File: src/rtl/assoc_cache.sv
// 2-way set-associative, write-back, write-allocate byte cache with a line-wide memory port.
// Define ASSOC_CACHE_STATS_EN to add saturating HIT_COUNT / MISS_COUNT outputs.
module assoc_cache #(
  parameter int unsigned ADDR_W   = 8,
  parameter int unsigned INDEX_W  = 2,
  parameter int unsigned OFFSET_W = 2
) (
  input  logic                            CLOCK,
  input  logic                            RESET,
  input  logic                            READ,
  input  logic                            WRITE,
  input  logic [ADDR_W-1:0]               ADDRESS,
  input  logic [7:0]                      WRITEDATA,
  output logic [7:0]                      READDATA,
  output logic                            BUSYWAIT,
  output logic                            MREAD,
  output logic                            MWRITE,
  output logic [ADDR_W-OFFSET_W-1:0]      MADDRESS,
  output logic [(8<<OFFSET_W)-1:0]        MWRITEDATA,
  input  logic [(8<<OFFSET_W)-1:0]        MREADDATA,
  input  logic                            MBUSYWAIT
`ifdef ASSOC_CACHE_STATS_EN
  ,
  output logic [15:0]                     HIT_COUNT,
  output logic [15:0]                     MISS_COUNT
`endif
);

  localparam int unsigned SETS   = 1 << INDEX_W;
  localparam int unsigned LINE_W = 8 << OFFSET_W;
  localparam int unsigned TAG_W  = ADDR_W - INDEX_W - OFFSET_W;

  typedef enum logic [1:0] {IDLE, WBACK, FETCH, UPDATE} state_t;

  state_t state_q, state_d;

  logic [SETS-1:0]   valid_q [2];
  logic [SETS-1:0]   dirty_q [2];
  logic [SETS-1:0]   lru_q;
  logic [TAG_W-1:0]  tag_q   [2][SETS];
  logic [LINE_W-1:0] data_q  [2][SETS];
  logic              victim_q;
  logic [LINE_W-1:0] fill_q;

  logic [TAG_W-1:0]    req_tag;
  logic [INDEX_W-1:0]  req_index;
  logic [OFFSET_W-1:0] req_offset;
  logic                req;
  logic                hit0, hit1, hit, hit_way;
  logic                victim_d, victim_dirty;
  logic [LINE_W-1:0]   hit_line;

  assign req_tag    = ADDRESS[ADDR_W-1 -: TAG_W];
  assign req_index  = ADDRESS[OFFSET_W +: INDEX_W];
  assign req_offset = ADDRESS[OFFSET_W-1:0];
  assign req        = READ | WRITE;

  // Lookup: the fill path never installs a duplicate tag, so at most one way hits
  assign hit0    = valid_q[0][req_index] && (tag_q[0][req_index] == req_tag);
  assign hit1    = valid_q[1][req_index] && (tag_q[1][req_index] == req_tag);
  assign hit     = hit0 | hit1;
  assign hit_way = hit1;

  assign hit_line = data_q[hit_way][req_index];
  assign READDATA = hit_line[{req_offset, 3'b000} +: 8];

  // Victim: fill empty ways in order before evicting the least recently used one
  assign victim_d     = !valid_q[0][req_index] ? 1'b0 :
                        !valid_q[1][req_index] ? 1'b1 : lru_q[req_index];
  assign victim_dirty = valid_q[victim_d][req_index] && dirty_q[victim_d][req_index];

  always_comb begin
    state_d    = state_q;
    BUSYWAIT   = 1'b1;
    MREAD      = 1'b0;
    MWRITE     = 1'b0;
    MADDRESS   = {req_tag, req_index};
    MWRITEDATA = data_q[victim_q][req_index];
    case (state_q)
      IDLE: begin
        BUSYWAIT = req & ~hit;
        if (req && !hit) state_d = victim_dirty ? WBACK : FETCH;
      end
      WBACK: begin
        MWRITE   = 1'b1;
        MADDRESS = {tag_q[victim_q][req_index], req_index};
        if (!MBUSYWAIT) state_d = FETCH;
      end
      FETCH: begin
        MREAD = 1'b1;
        if (!MBUSYWAIT) state_d = UPDATE;
      end
      UPDATE: state_d = IDLE;
    endcase
  end

  // Control state: FSM, valid/dirty/LRU bits and the latched victim way
  always_ff @(posedge CLOCK or posedge RESET) begin
    if (RESET) begin
      state_q    <= IDLE;
      valid_q[0] <= '0;
      valid_q[1] <= '0;
      dirty_q[0] <= '0;
      dirty_q[1] <= '0;
      lru_q      <= '0;
      victim_q   <= 1'b0;
    end else begin
      state_q <= state_d;
      if (state_q == IDLE && req && !hit) victim_q <= victim_d;
      if (state_q == IDLE && req && hit) begin
        lru_q[req_index] <= ~hit_way;
        if (WRITE) dirty_q[hit_way][req_index] <= 1'b1;
      end
      if (state_q == UPDATE) begin
        valid_q[victim_q][req_index] <= 1'b1;
        dirty_q[victim_q][req_index] <= 1'b0;
      end
    end
  end

  // Tag/data storage; valid bits clear asynchronously so no write can hit during reset
  always_ff @(posedge CLOCK) begin
    if (state_q == FETCH && !MBUSYWAIT) fill_q <= MREADDATA;
    if (state_q == IDLE && WRITE && hit)
      data_q[hit_way][req_index][{req_offset, 3'b000} +: 8] <= WRITEDATA;
    if (state_q == UPDATE) begin
      data_q[victim_q][req_index] <= fill_q;
      tag_q[victim_q][req_index]  <= req_tag;
    end
  end

`ifdef ASSOC_CACHE_STATS_EN
  logic after_update_q;

  // The retried access right after a fill is part of the miss, not a new hit
  always_ff @(posedge CLOCK or posedge RESET) begin
    if (RESET) begin
      after_update_q <= 1'b0;
      HIT_COUNT      <= '0;
      MISS_COUNT     <= '0;
    end else begin
      after_update_q <= (state_q == UPDATE);
      if (state_q == IDLE && req && hit && !after_update_q && HIT_COUNT != 16'hFFFF)
        HIT_COUNT <= HIT_COUNT + 16'd1;
      if (state_q == IDLE && req && !hit && MISS_COUNT != 16'hFFFF)
        MISS_COUNT <= MISS_COUNT + 16'd1;
    end
  end
`endif

endmodule

File: config.mk
export PLATFORM = asap7
export DESIGN_NAME = assoc_cache
export DESIGN_NICKNAME = d
export VERILOG_FILES = /design/src/rtl/assoc_cache.sv
export SDC_FILE = /design/constraint.sdc
export NUM_CORES = 1
export LEC_CHECK = 0
export BUFFER_PORTS_ARGS = -buffer_cell BUFx2_ASAP7_75t_R
export CAP_MARGIN = 20
export CELL_PAD_IN_SITES_DETAIL_PLACEMENT = 1
export CELL_PAD_IN_SITES_GLOBAL_PLACEMENT = 2
export CORE_ASPECT_RATIO = 1.25
export CORE_UTILIZATION = 30
export CORNER = BC
export DETAILED_ROUTE_END_ITERATION = 8
export GPL_ROUTABILITY_DRIVEN = 0
export GPL_TIMING_DRIVEN = 0
export PLACE_DENSITY = 0.7
export SYNTH_ARGS = -nofsm -noshare
export SYNTH_HDL_FRONTEND = slang
export SYNTH_SLANG_ARGS = --single-unit
File: constraint.sdc
# times in ps, capacitances in fF
create_clock -name CLOCK -period 789 [get_ports CLOCK]
set_input_delay 118.35 -clock CLOCK [delete_from_list [all_inputs] [get_ports CLOCK]]
set_output_delay 118.35 -clock CLOCK [all_outputs]
set_load 0.5 [all_outputs]
==> impl_metrics.csv, run 1 <==
group,metric,value,unit
cells_and_area,final_core_util,32.78,%
cts,holdBufCountCts,0,
global_route,overflow,0,
worst_setup_path,endpoint,"READDATA[4]",
floorplanning,dieWidth,31.84,um
cts,cts.sink_count,343,
floorplanning,initial_core_util,30.28,%
route,dr.pass1.iters,5,
synth,synthCells,2484,
synth,ys_top_cells_by_count,"DFFHQNx1 (320), OA211x2 (277), INVx1 (231), BUFx2 (204), NAND2x1 (173)",
synth,synth_area,333.9,sq um
worst_setup_path,ff2ff_path_depth,13,
power_and_ir_drop,p_per_area,10350,nW/um^2
cts,clk_pin_slew,15,ps
floorplanning,die_area,1251,sq um
worst_setup_path,r2r_start,"tag_q[1][2]$_DFFE_PP_",
power_and_ir_drop,ir_drop,2.551,mV
floorplanning,die_y,39.30,um
synth,async_reset_ff_share,6.706,%
synth,yosysSeqAreaShare,30.56,%
route,ant_nets,0,
global_route,grt_pass1_wl,17210,um
cells_and_area,nets,2683,
synth,ys.flop_type,"DFFHQNx1",
worst_setup_path,r2r_slack,431,ps
global_route,grt_use_m2,24.42,%
worst_setup_path,critPathLaunch,"ADDRESS[3]",
global_route,m3_usage,27.16,%
worst_setup_path,crit_required,671,ps
cts,clk_path_buf_depth,3,
timing,layout_worst_path_cycle_share,77.15,%
global_route,grt_pass1_vias,23634,
cts,postCtsSetupBuffers,0,
worst_setup_path,arrival,490,ps
route,vias,26711,
route,drc,0,
synth,yosys.area.top_type,"DFFHQNx1",
flow_run,drv_cap,0,
route,vias_per_cell,8.945,
timing,tightestPinTransition,149.6,ps
cts,clock-root-buffer,"BUFx8",
route,wl_m2,4512,um
route,m4WireLength,1056,um
global_route,track_usage,11.95,%
cells_and_area,antennaDiodeCount,0,
timing,rsz0062_at_grt,"no",
global_route,busiest_layer,"M3",
timing,finalSetupViolCount,0,
cts,ctsResizeCount,0,
floorplanning,io_pins,102,
synth,synth_area_per_cell,0.1344,sq um
timing,slew_viol_final,0,
synth,ys_ff_latch,343,
route,route.m3.wl,6785,um
timing,slew_headroom,53.25,%
timing,period_minus_slack,608.7,ps
route,drtIter0Drc,651,
cts,htree_levels,1,
cts,numCtsBuffers,21,
placement,dpl.hpwl,10140,um
power_and_ir_drop,leakagePower,215.3,nW
cells_and_area,drive_gt1_share,39.80,%
cells_and_area,areaGrowthSynthToFinish,8.244,%
global_route,grt_use_m4,2.989,%
worst_setup_path,crit_fanout,10,
timing,fmaxAchievable,1643,MHz
synth,synth_most_common_cell,"DFFHQNx1",
floorplanning,row_count,137,
synth,yosys-top-cells-area,"DFFHQNx1 (28%), OA211x2 (9.7%), AOI22x1 (7.0%), OA31x2 (6.4%), AOI21x1 (4.8%)",
synth,synth_top_area_share,27.95,%
timing,setup_tns,0,ps
worst_setup_path,criticalPathCategory,"in2out",
run_status,status,"finished clean",
global_route,grt_max_degree,24,
timing,finClkSkew,8.794,ps
floorplanning,core_area,1103,sq um
worst_setup_path,setup.worst_path.start_class,"input port",
route,wl_per_cell,4.294,um
timing,hold_violations,0,
worst_setup_path,r2r_end,"dirty_q[3]$_DFF_PP0_",
placement,io_buffers,101,
worst_hold_path,hold_path_class,"reg2reg",
synth,ys_types,34,
cts,clock_latency,74,ps
worst_setup_path,cp-end-kind,"output port",
synth,synth_warnings,1,
route,routed_wl,12820,um
cts,cts_tree,"built",
-- worst min path at each step --
stage / start / endpoint / slack, ps / cells after the start
2_1_floorplan: data_q[1][100]$_DFFE_PP_ / data_q[1][100]$_DFFE_PP_ / 34 / 1
3_3_place_gp: data_q[1][127]$_DFFE_PP_ / data_q[1][127]$_DFFE_PP_ / 35 / 1
3_5_place_dp: data_q[1][56]$_DFFE_PP_ / data_q[1][56]$_DFFE_PP_ / 35 / 1
4_1_cts: data_q[1][56]$_DFFE_PP_ / data_q[1][56]$_DFFE_PP_ / 35 / 1
5_1_grt: data_q[1][56]$_DFFE_PP_ / data_q[1][56]$_DFFE_PP_ / 36 / 1
6_report: data_q[1][56]$_DFFE_PP_ / data_q[1][56]$_DFFE_PP_ / 35 / 1
-- logic make-up (layout without fill, tap and decap cells) --
logic type,count (synthesis),count (layout),share of synthesized area [%]
compound gates,988,988,42.25
simple gates,638,638,17.19
buf+inv,510,647,9.794
flops,343,343,30.56
xor+xnor,4,4,0.1921
other cells,1,23,0.01310
-- area by class of cell --
class | instances | area, sq um
buffer | 279 | 22.60
clock buffer | 30 | 8.179
clock inverter | 6 | 1.021
fill | 5997 | 741.2
inverter | 231 | 10.10
multi-input combinational | 1630 | 199.1
sequential | 343 | 102.0
tap | 343 | 10.00
tie | 23 | 1.006
timing repair buffer | 101 | 7.363
-- critical path, stage by stage --
cell and delay (ps):
BUFx2 19, BUFx4f 23, BUFx4f 21, OA211x2 27, NOR3x1 23, OAI22x1 42
OR3x1 21, BUFx3 20, BUFx3 29, BUFx2 34, AOI221x1 20, OA31x2 24
OR4x1 32, BUFx2 18
-- placed cells by master, fill, tap and decap left out, types with 97 or more instances in the layout --
cell type	instances
AND2x2	155
AND3x1	112
AO21x1	109
AOI21x1	138
AOI22x1	161
BUFx2	306
DFFHQNx1	320
INVx1	231
NAND2x1	173
OA211x2	277
OA31x2	97
-- per-layer routing --
layer / up-vias / share of wire [%]
M1: 9298 / -
M4: 218 / 8.2
M6: 2 / 0
M3: 1591 / 53
M5: 2 / 3.6
M7: - / 0
M2: 15600 / 35
-- flip-flops by register name (all words and copies together) (netlist names) --
signal    cells
data_q      256
tag_q        32
lru_q         4
victim_q      1
fill_q       32
state_q       2
valid_q       8
dirty_q       8
-- report_power, final --
| group | leakage, nW | total, mW | internal (mW) | switching (mW) |
|---|---|---|---|---|
| logic | 158 | 1.67 | 0.694 | 0.980 |
| registers | 48.5 | 1.51 | 1.19 | 0.320 |
| clock network | 8.56 | 0.559 | 0.297 | 0.262 |
-- through the flow --
stage / instances / power, mW / setup WS, ps / area (sq um) / hold WS [ps]
final: 2986 / 3.742 / 180.3 / 361.4 / 35.42
after global routing: 2986 / 3.833 / 175.9 / 361.4 / 36.48
after CTS: 2986 / 3.728 / 190.1 / 361.4 / 35.49
after detailed placement: 2950 / 3.185 / 191.8 / 352.2 / 35.23
after global placement: 2950 / 3.161 / 191.3 / 352.2 / 34.95
after floorplan: 2506 / 2.792 / 299.0 / 334.9 / 34.30
Note: power is estimated with default switching activity, not from simulation.
==> run 2: changes to the inputs <==
Settings changed: ABC_AREA set to 1, PLACE_DENSITY 0.7 to 0.74.
Clock period 789 ps to 545 ps, I/O delays scaled along.
==> impl_metrics.csv, run 2 <==
group,metric,value,unit
worst_setup_path,cp_num_buf_inv,7,
cells_and_area,largest_reg_flops,256,
global_route,grt_pass1_wl,16730,um
power_and_ir_drop,internal_power,3.014,mW
cts,clock-root-buffer,"BUFx8",
floorplanning,row_count,143,
floorplanning,io_pins,102,
power_and_ir_drop,power_frac_comb,51.9,%
synth,async_reset_ff_share,6.706,%
route,m4WireLength,738,um
cells_and_area,drive_gt1_share,26.30,%
global_route,grt_pass1_vias,23492,
timing,finClkSkew,9.172,ps
timing,setup_tns,0,ps
synth,ys_top_cells_by_count,"NOR2x1 (450), OAI21x1 (423), INVx1 (357), DFFHQNx1 (320), OA21x2 (262)",
cells_and_area,areaGrowthSynthToFinish,7.713,%
floorplanning,dieWidth,33.10,um
run_status,status,"finished clean",
cells_and_area,final_common_cell,"NOR2x1",
global_route,overflow,0,
route,routed_wl,12230,um
route,wl_m2,4785,um
worst_setup_path,max_stage_delay,38,ps
worst_setup_path,path_cells,"BUFx2 -> BUFx6f -> NOR2x2 -> INVx2 -> OAI22x1 -> NOR2x1 -> INVx1 -> OAI21x1 -> NOR3x2 -> BUFx3 -> BUFx2 -> NOR2x1 -> NOR2x1 -> NOR2x1 -> AOI21x1 -> NOR2x1 -> NAND2x1 -> BUFx2",
cts,cts_tree,"built",
worst_setup_path,setup.worst_path.start_class,"input port",
power_and_ir_drop,switchingPower,2.371,mW
cts,htree_levels,1,
cts,holdBufCountCts,0,
power_and_ir_drop,p_clk_share,15.8,%
worst_setup_path,critPathMostFrequentCell,"NOR2x1",
synth,yosysSeqAreaShare,28.13,%
cells_and_area,nets,3157,
power_and_ir_drop,seq_power_share,32.4,%
synth,ys_ff_latch,343,
worst_setup_path,crit_required,463,ps
route,wl_per_cell,3.519,um
synth,synthCells,2960,
timing,fmaxAchievable,1940,MHz
synth,synth_warnings,1,
cts,postCtsSetupBuffers,0,
power_and_ir_drop,p_per_area,13780,nW/um^2
cts,ctsResizeCount,0,
timing,layout_worst_path_cycle_share,94.58,%
worst_setup_path,crit_fanout,10,
synth,ys_types,37,
power_and_ir_drop,finalPower,5.385,mW
floorplanning,die_y,40.88,um
timing,finalSetupViolCount,0,
worst_setup_path,critPathTopFamily,"buffers and inverters",
cells_and_area,top_register,"data_q",
synth,synth_area_per_cell,0.1226,sq um
route,drc,0,
cells_and_area,final_cell_mix,"NOR2x1 (450), OAI21x1 (423), INVx1 (357)",
timing,slew_viol_final,0,
synth,synth_most_common_cell,"NOR2x1",
route,dr.pass1.iters,4,
timing,slew_headroom,52.49,%
worst_setup_path,arrival,434,ps
floorplanning,initial_core_util,30.26,%
power_and_ir_drop,p_sw_share,44.02,%
cells_and_area,antennaDiodeCount,0,
cts,numCtsBuffers,21,
synth,synth_area,362.8,sq um
route,vias_per_cell,7.719,
route,vias,26830,
cts,clock_latency,74,ps
cts,cts.sink_count,343,
floorplanning,core_area,1199,sq um
worst_setup_path,crit_slowest_cell,"BUFx2",
cells_and_area,final_core_util,32.59,%
synth,yosys-top-cells-area,"DFFHQNx1 (26%), OAI21x1 (14%), NAND3x1 (11%), NOR2x1 (11%), OA21x2 (7.4%)",
synth,ys.flop_type,"DFFHQNx1",
global_route,grt_max_degree,24,
floorplanning,die_area,1353,sq um
power_and_ir_drop,leakagePower,252.5,nW
timing,rsz0062_at_grt,"no",
worst_hold_path,hold_path_class,"in2reg",
worst_setup_path,criticalPathCategory,"in2out",
flow_run,drv_cap,0,
placement,dpl.hpwl,9563,um
worst_setup_path,cp-end-kind,"output port",
cts,clk_pin_slew,14,ps
route,route.m3.wl,6537,um
global_route,track_usage,10.59,%
timing,period_minus_slack,515.5,ps
route,ant_nets,0,
cts,clk_path_buf_depth,3,
placement,io_buffers,99,
route,drtIter0Drc,330,
timing,hold_ws,19.62,ps
synth,synth_top_area_share,25.72,%
timing,hold_violations,0,
cells_and_area,reg_top3,"data_q x256, fill_q x32, tag_q x32",
timing,tightestPinTransition,152.0,ps
synth,yosys.area.top_type,"DFFHQNx1",
power_and_ir_drop,ir_drop,4.145,mV
## run 2: changes by cell type after synthesis, moves of 96 or more
cell,change
NOR2x1,+355
OA31x2,-97
AOI22x1,-156
NAND2x2,+103
AND2x2,-129
OA211x2,-277
OA21x2,+240
AND3x1,-96
INVx1,+126
OAI21x1,+415
NAND3x1,+252
## run 2: cells by family after synthesis
kind of cell / Yosys count / synth area share, %
DFF: 343 / 28.13
buffers and inverters: 630 / 11.04
xor gates and xnor gates: 5 / 0.2211
other: 1 / 0.01206
and+or+nand+nor: 1103 / 33.92
AOI/OAI and AO/OA: 878 / 26.68
## run 2: layer usage
layer | global-route usage (%) | part of all wire [%]
M7 | 0.02053 | 0.016
M6 | 0 | 0
M5 | 1.218 | 1.4
M4 | 1.423 | 6.0
M3 | 24.28 | 53
M2 | 23.70 | 39
## run 2: worst paths after layout
check | start | end | cells after the start | slack (ps)
max reg2reg | tag_q[1][1]$_DFFE_PP_ | data_q[1][20]$_DFFE_PP_ | 14 | 209
max in group asynchronous | RESET | valid_q[7]$_DFFE_PP0P_ | 2 | 470
min in group asynchronous | RESET | dirty_q[3]$_DFF_PP0_ | 2 | 40
max | ADDRESS[2] | READDATA[5] | 18 | 30
min reg2reg | valid_q[6]$_DFFE_PP0P_ | valid_q[6]$_DFFE_PP0P_ | 1 | 39
min | MREADDATA[24] | fill_q[24]$_DFFE_PP_ | 2 | 20
## run 2: metrics by stage
stage,std cells,cell area [sq um],setup slack [ps]
6_report,3476,390.7,29.54
5_1_grt,3476,390.7,21.39
4_1_cts,3476,390.7,34.59
3_5_place_dp,3439,381.4,34.55
3_3_place_gp,3439,381.4,34.09
2_1_floorplan,2982,363.7,137.3
## run 2: layout make-up
cell class | instances | area [sq um]
Buffer | 269 | 24.17
Tie cell | 23 | 1.006
Inverter | 361 | 15.86
Timing Repair Buffer | 99 | 7.217
Sequential cell | 343 | 102.0
Tap cell | 358 | 10.44
Multi-Input combinational cell | 1986 | 220.6
Clock buffer | 31 | 8.835
Clock inverter | 6 | 0.5249
Fill cell | 6884 | 808.1
## run 2: power groups by stage
| stage | combinational (mW) | sequential [mW] | clock (mW) |
|---|---|---|---|
| 3_3_place_gp | 2.77 | 1.78 | 0 |
| 4_1_cts | 2.79 | 1.75 | 0.857 |
| 3_5_place_dp | 2.78 | 1.78 | 0 |
| 6_report | 2.79 | 1.74 | 0.849 |
| 2_1_floorplan | 2.24 | 1.77 | 0 |
| 5_1_grt | 2.89 | 1.76 | 0.884 |
==> run 3: changes to the inputs <==
Settings changed: CORE_UTILIZATION 30 to 45, PLACE_DENSITY 0.74 to 0.95.
Clock period 545 ps to 640 ps, I/O delays scaled along.
==> impl_metrics.csv, run 3 (synthesized netlist as in run 2, its figures left out) <==
group,metric,value,unit
floorplanning,io_pins,102,
cells_and_area,multi_input_area,220.6,sq um
worst_setup_path,r2r_end,"data_q[0][74]$_DFFE_PP_",
timing,hold_violations,0,
timing,slew_headroom,52.55,%
route,drtIter0Drc,499,
route,ant_nets,0,
cts,cts.sink_count,343,
route,highest_layer,"M7",
cells_and_area,n_fill_cell,5480,
route,dr.pass1.iters,4,
route,m4WireLength,1071,um
cells_and_area,final_core_util,48.48,%
cts,holdBufCountCts,0,
cts,clk_pin_slew,14,ps
placement,place_inst,3374,
cts,numCtsBuffers,20,
global_route,grt_pass1_vias,25499,
worst_setup_path,ff2ff_path_depth,10,
global_route,track_usage,14.52,%
cells_and_area,final_common_cell,"NOR2x1",
cts,htree_levels,1,
route,vias_per_cell,8.090,
cells_and_area,largest_reg_flops,256,
timing,layout_worst_path_cycle_share,84.66,%
power_and_ir_drop,p_per_area,11670,nW/um^2
cells_and_area,final_cell_mix,"NOR2x1 (450), OAI21x1 (423), INVx1 (358)",
route,drc,0,
placement,io_buffers,99,
cts,postCtsSetupBuffers,0,
global_route,grt_max_degree,25,
global_route,grt_pass1_wl,16220,um
cts,clock-root-buffer,"BUFx8",
cells_and_area,drive_gt1_share,26.24,%
cells_and_area,areaGrowthSynthToFinish,6.933,%
placement,dpl.hpwl,9064,um
route,wl_per_cell,3.365,um
cells_and_area,final_cells,3410,
cells_and_area,nets,3156,
floorplanning,die_area,924.4,sq um
worst_setup_path,arrival,446,ps
worst_setup_path,setup.worst_path.start_class,"input port",
floorplanning,dieWidth,27.39,um
worst_setup_path,r2r_start,"state_q[0]$_DFFE_PP0P_",
cts,clk_path_buf_depth,3,
power_and_ir_drop,finalPower,4.525,mW
timing,finClkSkew,10.16,ps
worst_hold_path,hold_path_class,"in2reg",
cts,cts_tree,"built",
worst_setup_path,criticalPathCategory,"in2out",
power_and_ir_drop,ir_drop,3.443,mV
worst_setup_path,critPathLaunch,"ADDRESS[2]",
route,route.m3.wl,6192,um
route,wl_m2,3838,um
worst_setup_path,r2r_slack,306,ps
worst_setup_path,endpoint,"READDATA[4]",
power_and_ir_drop,leakagePower,251.4,nW
cells_and_area,reg_top3,"data_q x256, fill_q x32, tag_q x32",
floorplanning,core_area,800.0,sq um
timing,fmaxAchievable,1846,MHz
worst_setup_path,cp-end-kind,"output port",
timing,rsz0062_at_grt,"no",
floorplanning,die_y,33.74,um
cts,clock_latency,74,ps
route,vias,27586,
cells_and_area,regArea,102.0,sq um
worst_setup_path,crit_fanout,10,
cts,ctsResizeCount,0,
cells_and_area,top_register,"data_q",
timing,period_minus_slack,541.8,ps
global_route,overflow,0,
timing,tightestPinTransition,151.8,ps
route,routed_wl,11480,um
flow_run,drv_cap,0,
timing,finalSetupViolCount,0,
cells_and_area,antennaDiodeCount,0,
floorplanning,initial_core_util,45.34,%
worst_setup_path,crit_required,544,ps
timing,slew_viol_final,0,
floorplanning,row_count,117,
run_status,status,"finished clean",
timing,setup_tns,0,ps
run 3: cell count changes in the layout (fill, tap and decap cells not counted), sizes merged:
cell  before  now
BUF      399  398
run 3: routing by layer:
| layer | vias up | global-route usage, % |
|---|---|---|
| M7 | - | 0.09579 |
| M6 | 2 | 0 |
| M5 | 12 | 3.129 |
| M4 | 258 | 3.025 |
| M3 | 1637 | 33.47 |
| M2 | 15853 | 29.99 |
| M1 | 9824 | - |
run 3: cell type report:
| cell class | instances | share of cell area [%] |
|---|---|---|
| Buffer | 269 | 6.232 |
| Tie cell | 23 | 0.2593 |
| Sequential cell | 343 | 26.30 |
| Clock buffer | 30 | 2.045 |
| Clock inverter | 6 | 0.1278 |
| Tap cell | 293 | 2.203 |
| Inverter | 361 | 4.089 |
| Timing Repair Buffer | 99 | 1.861 |
| Multi-Input combinational cell | 1986 | 56.88 |
run 3: through the flow:
stage | setup slack [ps] | hold WS (ps) | instance area [sq um]
after floorplan | 203.8 | 37.39 | 363.7
after global placement | 108.0 | 38.43 | 379.5
after detailed placement | 106.3 | 38.91 | 379.5
after CTS | 105.7 | 29.64 | 387.9
after global routing | 88.33 | 30.58 | 387.9
final | 98.16 | 34.30 | 387.9
run 3: worst min path at each step:
stage / end / from / depth (start not counted) / slack, ps
6_report: fill_q[21]$_DFFE_PP_ / MREADDATA[21] / 2 / 34
5_1_grt: fill_q[20]$_DFFE_PP_ / MREADDATA[20] / 2 / 31
4_1_cts: fill_q[21]$_DFFE_PP_ / MREADDATA[21] / 2 / 30
3_5_place_dp: valid_q[5]$_DFFE_PP0P_ / valid_q[5]$_DFFE_PP0P_ / 1 / 39
3_3_place_gp: valid_q[5]$_DFFE_PP0P_ / valid_q[5]$_DFFE_PP0P_ / 1 / 38
2_1_floorplan: valid_q[5]$_DFFE_PP0P_ / valid_q[5]$_DFFE_PP0P_ / 1 / 37
run 3: where the power goes:
part | internal (mW) | leakage, nW | switching, mW | total, mW
Combinational | 0.818 | 189 | 1.55 | 2.37
Clock | 0.352 | 8.18 | 0.315 | 0.667
Sequential | 1.35 | 54.5 | 0.135 | 1.49
Total | 2.52 | 251 | 2.00 | 4.53
run 3: critical path, cell delays in order:
cell and delay [ps]:
BUFx2 15, BUFx6f 20, NOR2x2 20, INVx2 16, OAI22x1 12, NOR2x1 16, INVx1 19, OAI21x1 17
NOR3x2 25, BUFx3 30, BUFx2 36, NOR2x1 16, NOR2x1 15, NOR2x1 11, AOI21x1 14, NOR2x1 13
NAND2x1 13, BUFx2 16
